**config.mk**
```make
export PLATFORM = asap7
export DESIGN_NAME = uart_rx_top_flat
export DESIGN_NICKNAME = d
export VERILOG_FILES = /design/src/rtl/uart_rx_top_if.sv /design/src/rtl/uart_rx_top.sv /design/src/flat_wrapper.sv
export SDC_FILE = /design/constraint.sdc
export NUM_CORES = 1
export LEC_CHECK = 0
export BUFFER_PORTS_ARGS = -buffer_cell BUFx4_ASAP7_75t_R
export CAP_MARGIN = 10
export CORE_UTILIZATION = 40
export CORNER = BC
export DETAILED_ROUTE_END_ITERATION = 10
export PLACE_DENSITY_LB_ADDON = 0.05
export SYNTH_ARGS = -nofsm -noshare
export SYNTH_HDL_FRONTEND = slang
export SYNTH_SLANG_ARGS = --single-unit
```
**constraint.sdc**
```tcl
# times in ps, capacitances in fF
create_clock -name clk -period 270 [get_ports clk]
set_clock_uncertainty 20 [all_clocks]
set_input_delay 54 -clock clk [delete_from_list [all_inputs] [get_ports clk]]
set_output_delay 54 -clock clk [all_outputs]
set_load 1 [all_outputs]
```
**src/rtl/uart_rx_top_if.sv**
```systemverilog
// Serial-side inputs, line-control settings and per-frame result strobe of the UART receiver.
interface uart_rx_top_if;
  logic       baud_pulse;
  logic       rx;
  logic       pen;
  logic       eps;
  logic       sticky_parity;
  logic [1:0] wls;
  logic       push;
  logic [7:0] dout;
  logic       pe;
  logic       fe;
  logic       bi;

  modport master (
    input  baud_pulse, rx, pen, eps, sticky_parity, wls,
    output push, dout, pe, fe, bi
  );

  modport slave (
    output baud_pulse, rx, pen, eps, sticky_parity, wls,
    input  push, dout, pe, fe, bi
  );
endinterface

```
**src/rtl/uart_rx_top.sv**
```systemverilog
// 16550A-style UART receive engine: oversampled start/data/parity/stop framing.
// Define RX_MAJORITY_EN to take each bit sample as a 2-of-3 vote over the last three ticks.
module uart_rx_top #(
  parameter int OVERSAMPLE = 16
) (
  input  logic          clk,
  input  logic          rst,
  uart_rx_top_if.master bus
);
  localparam int CW = $clog2(OVERSAMPLE);
  localparam logic [CW-1:0] MID  = CW'(OVERSAMPLE / 2 - 1);
  localparam logic [CW-1:0] LAST = CW'(OVERSAMPLE - 1);

  typedef enum logic [2:0] {IDLE, START, DATA, PARITY, STOP} state_e;

  state_e        state_q, state_d;
  logic [CW-1:0] cnt_q, cnt_d;
  logic [2:0]    bitidx_q, bitidx_d;
  logic [7:0]    data_q, data_d;
  logic          rxpar_q, rxpar_d;
  logic          break_hold_q, break_hold_d;
  logic          push_q, push_d;
  logic [7:0]    dout_q, dout_d;
  logic          pe_q, pe_d;
  logic          fe_q, fe_d;
  logic          bi_q, bi_d;

  logic          sample;
  logic [2:0]    last_idx;
  logic          exp_par;

`ifdef RX_MAJORITY_EN
  // hist_q[0] is rx at the previous tick, hist_q[1] the one before; idle line resets to 1.
  logic [1:0] hist_q, hist_d;

  always_comb begin
    hist_d = hist_q;
    if (bus.baud_pulse) hist_d = {hist_q[0], bus.rx};
  end

  always_ff @(posedge clk) begin
    if (rst) hist_q <= 2'b11;
    else     hist_q <= hist_d;
  end

  assign sample = (hist_q[1] & hist_q[0]) | (hist_q[1] & bus.rx) | (hist_q[0] & bus.rx);
`else
  assign sample = bus.rx;
`endif

  assign last_idx = {1'b0, bus.wls} + 3'd4;
  // data_q is cleared at frame start, so unused MSBs never disturb the parity reduction.
  assign exp_par  = bus.sticky_parity ? ~bus.eps : (bus.eps ? ^data_q : ~^data_q);

  always_comb begin
    // NOTE: combinational logic uses blocking '='; every _d is defaulted first so no latch is inferred.
    state_d      = state_q;
    cnt_d        = cnt_q;
    bitidx_d     = bitidx_q;
    data_d       = data_q;
    rxpar_d      = rxpar_q;
    break_hold_d = break_hold_q;
    push_d       = 1'b0;
    dout_d       = dout_q;
    pe_d         = pe_q;
    fe_d         = fe_q;
    bi_d         = bi_q;

    if (bus.baud_pulse) begin
      if (bus.rx) break_hold_d = 1'b0;
      unique case (state_q)
        IDLE: begin
          if (!break_hold_q && !bus.rx) begin
            state_d = START;
            cnt_d   = '0;
          end
        end
        START: begin
          if (cnt_q == MID) begin
            cnt_d = '0;
            if (!sample) begin
              state_d  = DATA;
              bitidx_d = 3'd0;
              data_d   = 8'h00;
            end else begin
              state_d  = IDLE;
            end
          end else begin
            cnt_d = cnt_q + CW'(1);
          end
        end
        DATA: begin
          if (cnt_q == LAST) begin
            cnt_d            = '0;
            data_d[bitidx_q] = sample;
            if (bitidx_q == last_idx) state_d = bus.pen ? PARITY : STOP;
            else                      bitidx_d = bitidx_q + 3'd1;
          end else begin
            cnt_d = cnt_q + CW'(1);
          end
        end
        PARITY: begin
          if (cnt_q == LAST) begin
            cnt_d   = '0;
            rxpar_d = sample;
            state_d = STOP;
          end else begin
            cnt_d = cnt_q + CW'(1);
          end
        end
        STOP: begin
          if (cnt_q == LAST) begin
            cnt_d   = '0;
            state_d = IDLE;
            push_d  = 1'b1;
            dout_d  = data_q;
            pe_d    = bus.pen & (rxpar_q != exp_par);
            fe_d    = ~sample;
            bi_d    = (data_q == 8'h00) & (~bus.pen | ~rxpar_q) & ~sample;
            if (bi_d) break_hold_d = 1'b1;
          end else begin
            cnt_d = cnt_q + CW'(1);
          end
        end
        default: state_d = IDLE;
      endcase
    end
  end

  // NOTE: sequential state uses non-blocking '<=' so every flop samples pre-edge values.
  always_ff @(posedge clk) begin
    if (rst) begin
      state_q      <= IDLE;
      cnt_q        <= '0;
      bitidx_q     <= 3'd0;
      data_q       <= 8'h00;
      rxpar_q      <= 1'b0;
      break_hold_q <= 1'b0;
      push_q       <= 1'b0;
      dout_q       <= 8'h00;
      pe_q         <= 1'b0;
      fe_q         <= 1'b0;
      bi_q         <= 1'b0;
    end else begin
      state_q      <= state_d;
      cnt_q        <= cnt_d;
      bitidx_q     <= bitidx_d;
      data_q       <= data_d;
      rxpar_q      <= rxpar_d;
      break_hold_q <= break_hold_d;
      push_q       <= push_d;
      dout_q       <= dout_d;
      pe_q         <= pe_d;
      fe_q         <= fe_d;
      bi_q         <= bi_d;
    end
  end

  assign bus.push = push_q;
  assign bus.dout = dout_q;
  assign bus.pe   = pe_q;
  assign bus.fe   = fe_q;
  assign bus.bi   = bi_q;
endmodule

```
**src/flat_wrapper.sv**
```systemverilog
// flat-port wrapper written by rule: the top's interface ports become plain ports
module uart_rx_top_flat 
#(
  parameter int OVERSAMPLE = 16
)
  (clk, rst, bus_baud_pulse, bus_rx, bus_pen, bus_eps, bus_sticky_parity, bus_wls, bus_push, bus_dout, bus_pe, bus_fe, bus_bi);
  uart_rx_top_if bus_i ();
  input  logic clk;
  input  logic rst;
  input wire logic [$bits(bus_i.baud_pulse)-1:0] bus_baud_pulse;
  input wire logic [$bits(bus_i.rx)-1:0] bus_rx;
  input wire logic [$bits(bus_i.pen)-1:0] bus_pen;
  input wire logic [$bits(bus_i.eps)-1:0] bus_eps;
  input wire logic [$bits(bus_i.sticky_parity)-1:0] bus_sticky_parity;
  input wire logic [$bits(bus_i.wls)-1:0] bus_wls;
  output wire logic [$bits(bus_i.push)-1:0] bus_push;
  output wire logic [$bits(bus_i.dout)-1:0] bus_dout;
  output wire logic [$bits(bus_i.pe)-1:0] bus_pe;
  output wire logic [$bits(bus_i.fe)-1:0] bus_fe;
  output wire logic [$bits(bus_i.bi)-1:0] bus_bi;
  assign bus_i.baud_pulse = bus_baud_pulse;
  assign bus_i.rx = bus_rx;
  assign bus_i.pen = bus_pen;
  assign bus_i.eps = bus_eps;
  assign bus_i.sticky_parity = bus_sticky_parity;
  assign bus_i.wls = bus_wls;
  assign bus_push = bus_i.push;
  assign bus_dout = bus_i.dout;
  assign bus_pe = bus_i.pe;
  assign bus_fe = bus_i.fe;
  assign bus_bi = bus_i.bi;
  uart_rx_top #(.OVERSAMPLE(OVERSAMPLE)) u_core (.clk(clk), .rst(rst), .bus(bus_i));
endmodule
```
==> results of run 1 <==
-- Yosys cell counts, types with 2 or more instances --
library cell,count
AO21x1,12
NAND2x1,19
AND4x2,3
OA211x2,13
AOI21x1,11
XNOR2x2,8
OAI21x1,4
OR3x1,4
AND2x2,7
BUFx8,2
AND5x1,2
OR4x1,8
OR3x4,3
OR5x1,3
AND4x1,4
DFFHQNx1,32
OA21x2,18
AND3x1,9
BUFx6f,3
BUFx3,2
NOR2x1,9
INVx1,26
AOI211x1,3
BUFx2,5
-- sequential cells by signal (all words and copies together) (netlist names) --
name                 flops
u_core.bus.bi            1
u_core.break_hold_q      1
u_core.cnt_q             4
u_core.data_q            8
u_core.bus.pe            1
u_core.bus.fe            1
u_core.rxpar_q           1
u_core.bitidx_q          3
u_core.state_q           3
u_core.bus.push          1
u_core.bus.dout          8
-- worst max-delay path: stages, from the launching register on --
cell	delay, ps
DFFHQNx1	56
OR4x1	40
AND4x1	18
OR5x1	31
AO21x2	26
OR4x1	29
AOI21x1	9
-- cells in the final DEF, fill, tap and decap left out, types with 7 or more instances in the layout --
cell type and count:
BUFx4 20, NAND2x1 19, OA211x2 13, AND2x2 7
DFFHQNx1 32, OR4x1 8, AO21x1 12, BUFx3 10
OA21x2 18, AND3x1 9, XNOR2x2 8, AOI21x1 11
INVx1 26, NOR2x1 9
-- kinds of logic (layout without fill, tap and decap cells) --
kind of cell,count (synthesis),in the layout,share of synthesized area
flip-flops,32,32,0.328
XOR/XNOR,10,10,0.0569
buffers and inverters,40,65,0.0933
AND/OR/NAND/NOR,77,77,0.269
AO/OA/AOI/OAI,65,65,0.252
-- final timing paths --
kind | from | endpoint | slack, ps
max | u_core.cnt_q[0] | u_core.state_q[2] | 30
min | rst | u_core.cnt_q[2] | 15
max reg2reg | u_core.cnt_q[0] | u_core.state_q[2] | 30
min reg2reg | u_core.bus.dout[0] | u_core.bus.dout[0] | 17
-- metrics by stage --
step / hold slack [ps] / cell area, µm²
after floorplan: 15.1 / 28.4
after global placement: 16.0 / 31.7
after detailed placement: 16.4 / 31.7
after CTS: 14.0 / 32.4
after global routing: 13.7 / 32.4
final: 15.1 / 32.4
-- layout make-up --
class	count	area [µm²]	area share
inverters	27	1.22	0.0378
flip-flops and latches	32	9.33	0.288
multi-input cells	152	16.4	0.507
well taps	60	1.75	0.0540
clock inverters	1	0.0729	0.00225
repair buffers	30	2.92	0.0900
clock buffers	7	0.671	0.0207
-- power by group through the flow --
stage	Combinational (mW)	Clock [mW]	Sequential, mW
6_report	0.190	0.123	0.212
5_1_grt	0.198	0.130	0.213
4_1_cts	0.190	0.124	0.211
3_5_place_dp	0.189	0	0.219
3_3_place_gp	0.190	0	0.219
2_1_floorplan	0.184	0	0.207
-- routing by layer --
metal,GRT usage,vias to the layer above
M1,-,831
M7,0,-
M2,0.148,1091
M5,0.0154,0
M3,0.110,72
M6,0,0
M4,0.0225,13
==> out/results.ini, run 1 <==
[outcome]
status=complete, no violations

[timing]
hold_viol_final=0
fin_setup_tns_ps=0
drv_slew=0
layout_setup_ws_ps=30.1
maxSlewHeadroom=0.775
rsz0062_at_grt=false
setup_viol=0
worst_pin_slew_ps=72.1
fmax_ghz=4.17
finalCritPeriodShare=0.889
finalCriticalPeriod_ps=240

[setup_path]
r2r_cells=6
cp_max_fo=7
required_ps=278
crit_path_start_kind=register
worstSetupPathType=register to register
critPathCaptureType=register
cp.arrival_ps=248

[drt]
top_layer=M5
wl_m4_um=32
vias=2007
drtIter0Drc=59
m3_length_um=236
drc=0
avgViaCountPerCell=6.50
drt-m2-wl_um=243
detail-route-antenna-nets=0
wl_um=523
avgRoutedWirePerCell_um=1.69
dr.pass1.iters=2

[cts]
clk_pin_slew_ps=23
clockBufferDepth=2
cts_tree=done
cts-hold-fix-buffers=0
cts.sinks=32
cts_root_buf=BUFx2
postCtsSetupBuffers=0
cts_made_buffers=5
clock_latency_ps=38
h-tree-depth=2
cts_resized=0

[placed_design]
port_buffers=20
dp.cells=301
pre_cts_ws_ps=25.0
gp_congestion=0.517
dp_hpwl_um=398

[min_path]
hold_class=primary input to register
hold_path_depth=2

[finish]
fin_cells=309
fillers=382
post-route-util=0.478
layout-drive-gt1-share=0.398
synthToLayoutAreaGrowth_pct=14.0
antenna_cells=0
nNetsFinal=257

[logic_synthesis]
ys_warn_count=1
syn_inst=224
synth_ff_type=DFFHQNx1
avgSynthCellArea_um2=0.127
synth.distinct_cells=38
synth_top_area_cell=DFFHQNx1
ys_seq_area_frac=0.328
synth_top_cells_by_area=DFFHQNx1 (33%), OA21x2 (6.5%), NAND2x1 (5.8%)
ys_seq_elements=32
ys_async_sr_fraction=0
synth_top_area_frac=0.328
syn-cell-area_um2=28.4
synth_nets=233

[floorplanning]
rows=30
fp.dieW_um=10.4
start_util=0.419
num_io_pins=21
core_um2=67.8
dieArea_um2=109
die_h_um=10.4

[grt]
grt_pass1_vias=1807
overflow=0
grt_pass1_wl_um=859
grt_max_degree=16
track_usage=0.0606

[job]
max_cap_viol_count=0

[power_and_ir_drop]
p_comb_frac=0.363
vdd.ir_drop.worst_uv=3240
power_density_mw_per_mm2=16200
clkPwrFrac=0.234
p_sw_frac=0.358
p_leak_nw=21.8
p_seq_frac=0.403
power.switching_mw=0.188
finalPower_mw=0.525
power.internal_mw=0.337

(Power assumes the default switching activity.)
==> run 2, diff against run 1 <==
--- a/config.mk
+++ b/config.mk
@@ -7,7 +7,7 @@
 export LEC_CHECK = 0
 export BUFFER_PORTS_ARGS = -buffer_cell BUFx4_ASAP7_75t_R
 export CAP_MARGIN = 10
-export CORE_UTILIZATION = 40
+export CORE_UTILIZATION = 59
 export CORNER = BC
 export DETAILED_ROUTE_END_ITERATION = 10
 export PLACE_DENSITY_LB_ADDON = 0.05
==> run 2 against run 1 <==
  * Sequential share of layout area decreased by 0.13 points
  * Utilization increased by 22 points
  * Sequential power about the same
  * Via count increased by 2.6%
  * Power increased by 14%
  * Combinational power decreased by 2%
  * Flip-flop and latch count unchanged
  * Cell count decreased by 3.9%
  * Design area increased by 0.45%
  * Critical path depth unchanged
  * Clock-buffer cell count increased by 1
  * Clock power increased by 63%
  * Critical path type unchanged
==> out/results.ini, run 2 (synthesis gave the netlist of run 1 again) <==
[cts]
postCtsSetupBuffers=0  ; unchanged
clockBufferDepth=2  ; unchanged
clk_pin_slew_ps=26  ; +3 ps
cts_root_buf=BUFx2
cts-hold-fix-buffers=0  ; unchanged
h-tree-depth=2  ; unchanged
clock_latency_ps=38  ; about the same
cts_made_buffers=5  ; unchanged
cts.sinks=32  ; unchanged
cts_tree=done
cts_resized=0  ; unchanged

[grt]
track_usage=0.0827  ; +0.0221
grt_pass1_vias=1901  ; +5.2%
grt_max_degree=23  ; +7
grt_pass1_wl_um=849  ; -1.2%
overflow=0  ; unchanged

[drt]
dr.pass1.iters=4  ; +2
avgRoutedWirePerCell_um=1.71  ; +1.1%
wl_m4_um=54  ; +69%
m3_length_um=242  ; +2.5%
detail-route-antenna-nets=0  ; unchanged
vias=2059  ; +2.6%
avgViaCountPerCell=6.93  ; +6.7%
drtIter0Drc=64  ; +8.5%
drt-m2-wl_um=194  ; -20%
drc=0  ; unchanged
wl_um=508  ; -2.9%

[setup_path]
cp_max_fo=7  ; unchanged
crit_path_start_kind=register
required_ps=279  ; about the same
worstSetupPathType=register to register
critPathCaptureType=register
cp.arrival_ps=252  ; +4 ps

[placed_design]
dp.cells=289  ; -4.0%
gp_congestion=0.532  ; +2.8%
dp_hpwl_um=387  ; -2.7%
dpl_cell_area_um2=31.2  ; -1.5%
port_buffers=20  ; unchanged
pre_cts_ws_ps=25.1  ; +0.0787 ps

[timing]
fmax_ghz=4.11  ; -1.5%
finalCritPeriodShare=0.902  ; +0.0132
hold_viol_final=0  ; unchanged
layout_setup_ws_ps=26.5  ; -3.56 ps
finalCriticalPeriod_ps=243  ; +3.56 ps
holdWs_ps=14.2  ; -0.851 ps
worst_pin_slew_ps=73.2  ; +1.03 ps
setup_viol=0  ; unchanged
fin_setup_tns_ps=0  ; unchanged
maxSlewHeadroom=0.771  ; -0.00322
drv_slew=0  ; unchanged
rsz0062_at_grt=false

[floorplanning]
core_um2=46.7  ; -31%
rows=25  ; -17%
dieArea_um2=79.9  ; -27%
start_util=0.609  ; +0.190
fp.dieW_um=8.94  ; -14%
die_h_um=8.94  ; -14%
num_io_pins=21  ; unchanged

[power_and_ir_drop]
finalPower_mw=0.600  ; +14%
power_density_mw_per_mm2=18400  ; +14%
p_leak_nw=22.2  ; +2.0%
vdd.ir_drop.worst_uv=4210  ; +30%

[min_path]
hold_class=primary input to register

[outcome]
status=complete, no violations

[finish]
synthToLayoutAreaGrowth_pct=14.5
fillers=234  ; -39%
post-route-util=0.698  ; +0.220
nNetsFinal=255  ; -0.78%
final_design_area_no_fill_um2=32.6  ; +0.45%
final_cell_mix=DFFHQNx1 (32), INVx1 (26), BUFx4 (20)
final_common_cell=DFFHQNx1
fin_cells=297  ; -3.9%
antenna_cells=0  ; unchanged
layout-drive-gt1-share=0.393  ; -0.00488

[job]
max_cap_viol_count=0  ; unchanged

[run 2: worst paths after layout]
path,from,to,slack [ps],depth (start not counted)
worst min register to register,u_core.bus.dout[0],u_core.bus.dout[0],17,1
worst max register to register,u_core.cnt_q[0],u_core.state_q[2],27,6
worst min-delay path,rst,u_core.data_q[6],14,2
worst max-delay path,u_core.cnt_q[0],u_core.state_q[2],27,6
[run 2: worst max-delay path, stage by stage (launching register included)]
cell and delay [ps]:
DFFHQNx1 57, OR4x1 42, AND4x1 19, OR5x1 31, AO21x2 26, OR4x1 29
AOI21x1 9
[run 2: per-layer routing]
layer / GRT usage / vias up / part of all wire
M3: 0.157 / 137 / 0.48
M5: 0.0291 / 0 / 0.033
M7: 0 / - / 0
M4: 0.0310 / 20 / 0.11
M6: 0 / 0 / 0
M2: 0.188 / 1075 / 0.38
M1: - / 827 / -
[run 2: report_power, final]
part	switching, mW	leakage, nW	internal [mW]
combinational	0.101	15.7	0.0851
clock	0.0693	1.22	0.132
sequential	0.0208	5.28	0.192
[run 2: area by class of cell]
| type | instances | area [µm²] | share of cell area |
|---|---|---|---|
| clock buffers | 8 | 1.36 | 0.0416 |
| inverters | 27 | 1.22 | 0.0376 |
| multi-input cells | 152 | 16.4 | 0.505 |
| flip-flops and latches | 32 | 9.33 | 0.287 |
| well taps | 50 | 1.46 | 0.0448 |
| repair buffers | 28 | 2.74 | 0.0842 |
==> run 3, diff against run 2 <==
--- a/config.mk
+++ b/config.mk
@@ -10,6 +10,7 @@
 export CORE_UTILIZATION = 59
 export CORNER = BC
 export DETAILED_ROUTE_END_ITERATION = 10
+export MAX_ROUTING_LAYER = M5
 export PLACE_DENSITY_LB_ADDON = 0.05
 export SYNTH_ARGS = -nofsm -noshare
 export SYNTH_HDL_FRONTEND = slang
==> run 3 against run 2 <==
  * Clock-buffer cell count decreased by 1
  * Combinational power about the same
  * Register-to-register slack improved by 2 ps
  * Routed wire length decreased by 0.20%
  * Fmax increased by 0.73%
  * Power decreased by 14%
  * Flip-flop and latch count unchanged
  * Highest routed layer unchanged
==> out/results.ini, run 3 (synthesis gave the netlist of run 1 again) <==
[finish]
final_cell_mix=DFFHQNx1 (32), INVx1 (26), BUFx4 (20)
antenna_cells=0  ; unchanged
synthToLayoutAreaGrowth_pct=12.4
final_common_cell=DFFHQNx1
final_design_area_no_fill_um2=31.9  ; -1.9%
nNetsFinal=255  ; unchanged
fin_cells=297  ; unchanged
fillers=246  ; +5.1%
layout-drive-gt1-share=0.393  ; unchanged

[timing]
finalCritPeriodShare=0.895  ; -0.00657
hold_viol_final=0  ; unchanged
worst_pin_slew_ps=73.6  ; +0.475 ps
maxSlewHeadroom=0.770  ; -0.00148
holdWs_ps=14.2  ; +0.00670 ps
setup_viol=0  ; unchanged
rsz0062_at_grt=false
fmax_ghz=4.14  ; +0.73%
drv_slew=0  ; unchanged
finalCriticalPeriod_ps=242  ; -1.77 ps
fin_setup_tns_ps=0  ; unchanged

[cts]
cts_root_buf=BUFx2
cts_made_buffers=5  ; unchanged
clockBufferDepth=2  ; unchanged
cts_resized=0  ; unchanged
clk_pin_slew_ps=24  ; -2 ps
h-tree-depth=2  ; unchanged
cts-hold-fix-buffers=0  ; unchanged
postCtsSetupBuffers=0  ; unchanged
cts.sinks=32  ; unchanged
cts_tree=done
clock_latency_ps=38  ; about the same

[setup_path]
r2r_start=u_core.cnt_q[0]
worstReg2RegEnd=u_core.state_q[2]
cp.arrival_ps=249  ; -3 ps
reg2reg_slack_ps=28  ; +2 ps
critPathCaptureType=register
cp_max_fo=7  ; unchanged
worstSetupPathType=register to register
r2r_cells=6  ; unchanged
required_ps=278  ; about the same
crit_path_start_kind=register

[min_path]
hold_class=primary input to register
hold_path_depth=2  ; unchanged
whs_endpoint=u_core.data_q[6]
min-delay-start=rst

[drt]
drc=0  ; unchanged
avgViaCountPerCell=6.76  ; -2.4%
top_layer=M5
m3_length_um=254  ; +5.0%
drt-m2-wl_um=198  ; +2.1%
wl_m4_um=45  ; -17%
dr.pass1.iters=3  ; -1
detail-route-antenna-nets=0  ; unchanged
avgRoutedWirePerCell_um=1.71  ; -0.20%
vias=2009  ; -2.4%
drtIter0Drc=31  ; -52%
wl_um=507  ; -0.20%

[grt]
grt_pass1_wl_um=841  ; -0.94%
overflow=0  ; unchanged
grt_pass1_vias=1897  ; -0.21%
track_usage=0.107  ; +0.0244
grt_max_degree=23  ; unchanged

[floorplanning]
rows=25  ; unchanged
num_io_pins=21  ; unchanged
core_um2=46.7  ; unchanged
start_util=0.609  ; unchanged
fp.dieW_um=8.94  ; unchanged
die_h_um=8.94  ; unchanged
dieArea_um2=79.9  ; unchanged

[outcome]
status=complete, no violations

[power_and_ir_drop]
power_density_mw_per_mm2=16200  ; -12%
p_leak_nw=21.6  ; -3.1%
vdd.ir_drop.worst_uv=3640  ; -14%

[placed_design]
dp.cells=289  ; unchanged
dpl_cell_area_um2=31.2  ; unchanged
port_buffers=20  ; unchanged
gp_congestion=0.563  ; +5.9%
dp_hpwl_um=392  ; +1.2%

[job]
max_cap_viol_count=0  ; unchanged

[run 3: worst max path at each step]
stage | startpoint | end | slack, ps | cells after the start
after global placement | bus_wls[1] | u_core.state_q[2] | 26 | 7
after global routing | u_core.cnt_q[0] | u_core.state_q[2] | 23 | 6
after floorplan | bus_wls[1] | u_core.state_q[2] | 45 | 6
after CTS | u_core.cnt_q[0] | u_core.state_q[2] | 31 | 6
after detailed placement | bus_wls[1] | u_core.state_q[2] | 24 | 7
final | u_core.cnt_q[0] | u_core.state_q[2] | 28 | 6
[run 3: area by class of cell]
cell class / count / area (µm²) / share of cell area
Clock buffer: 7 / 0.671 / 0.0210
Clock inverter: 1 / 0.0729 / 0.00228
Inverter: 27 / 1.22 / 0.0383
Multi-Input combinational cell: 152 / 16.4 / 0.515
Sequential cell: 32 / 9.33 / 0.292
Tap cell: 50 / 1.46 / 0.0456
Timing Repair Buffer: 28 / 2.74 / 0.0858
[run 3: power breakdown]
group	internal [mW]	total [mW]	switching (mW)
clock network	0.0565	0.119	0.0622
logic	0.0851	0.186	0.101
registers	0.192	0.213	0.0210
[run 3: per-stage QoR]
| stage | power, mW | setup slack (ps) | util |
|---|---|---|---|
| 6_report | 0.517 | 28.3 | 0.685 |
| 5_1_grt | 0.529 | 22.9 | 0.685 |
| 4_1_cts | 0.516 | 31.5 | 0.685 |
| 3_5_place_dp | 0.403 | 24.5 | 0.669 |
| 3_3_place_gp | 0.397 | 26.2 | 0.669 |
| 2_1_floorplan | 0.391 | 44.8 | - |
[run 3: worst max-delay path, stage by stage, from the launching register on]
cell	delay [ps]
DFFHQNx1	56
OR4x1	41
AND4x1	18
OR5x1	31
AO21x2	26
OR4x1	30
AOI21x1	9
[run 3: per-layer routing]
layer  track usage  vias to the layer above
M7               -                        -
M6               -                        0
M5          0.0187                        0
M4          0.0299                       11
M3           0.172                      105
M2           0.178                     1066
M1               -                      827
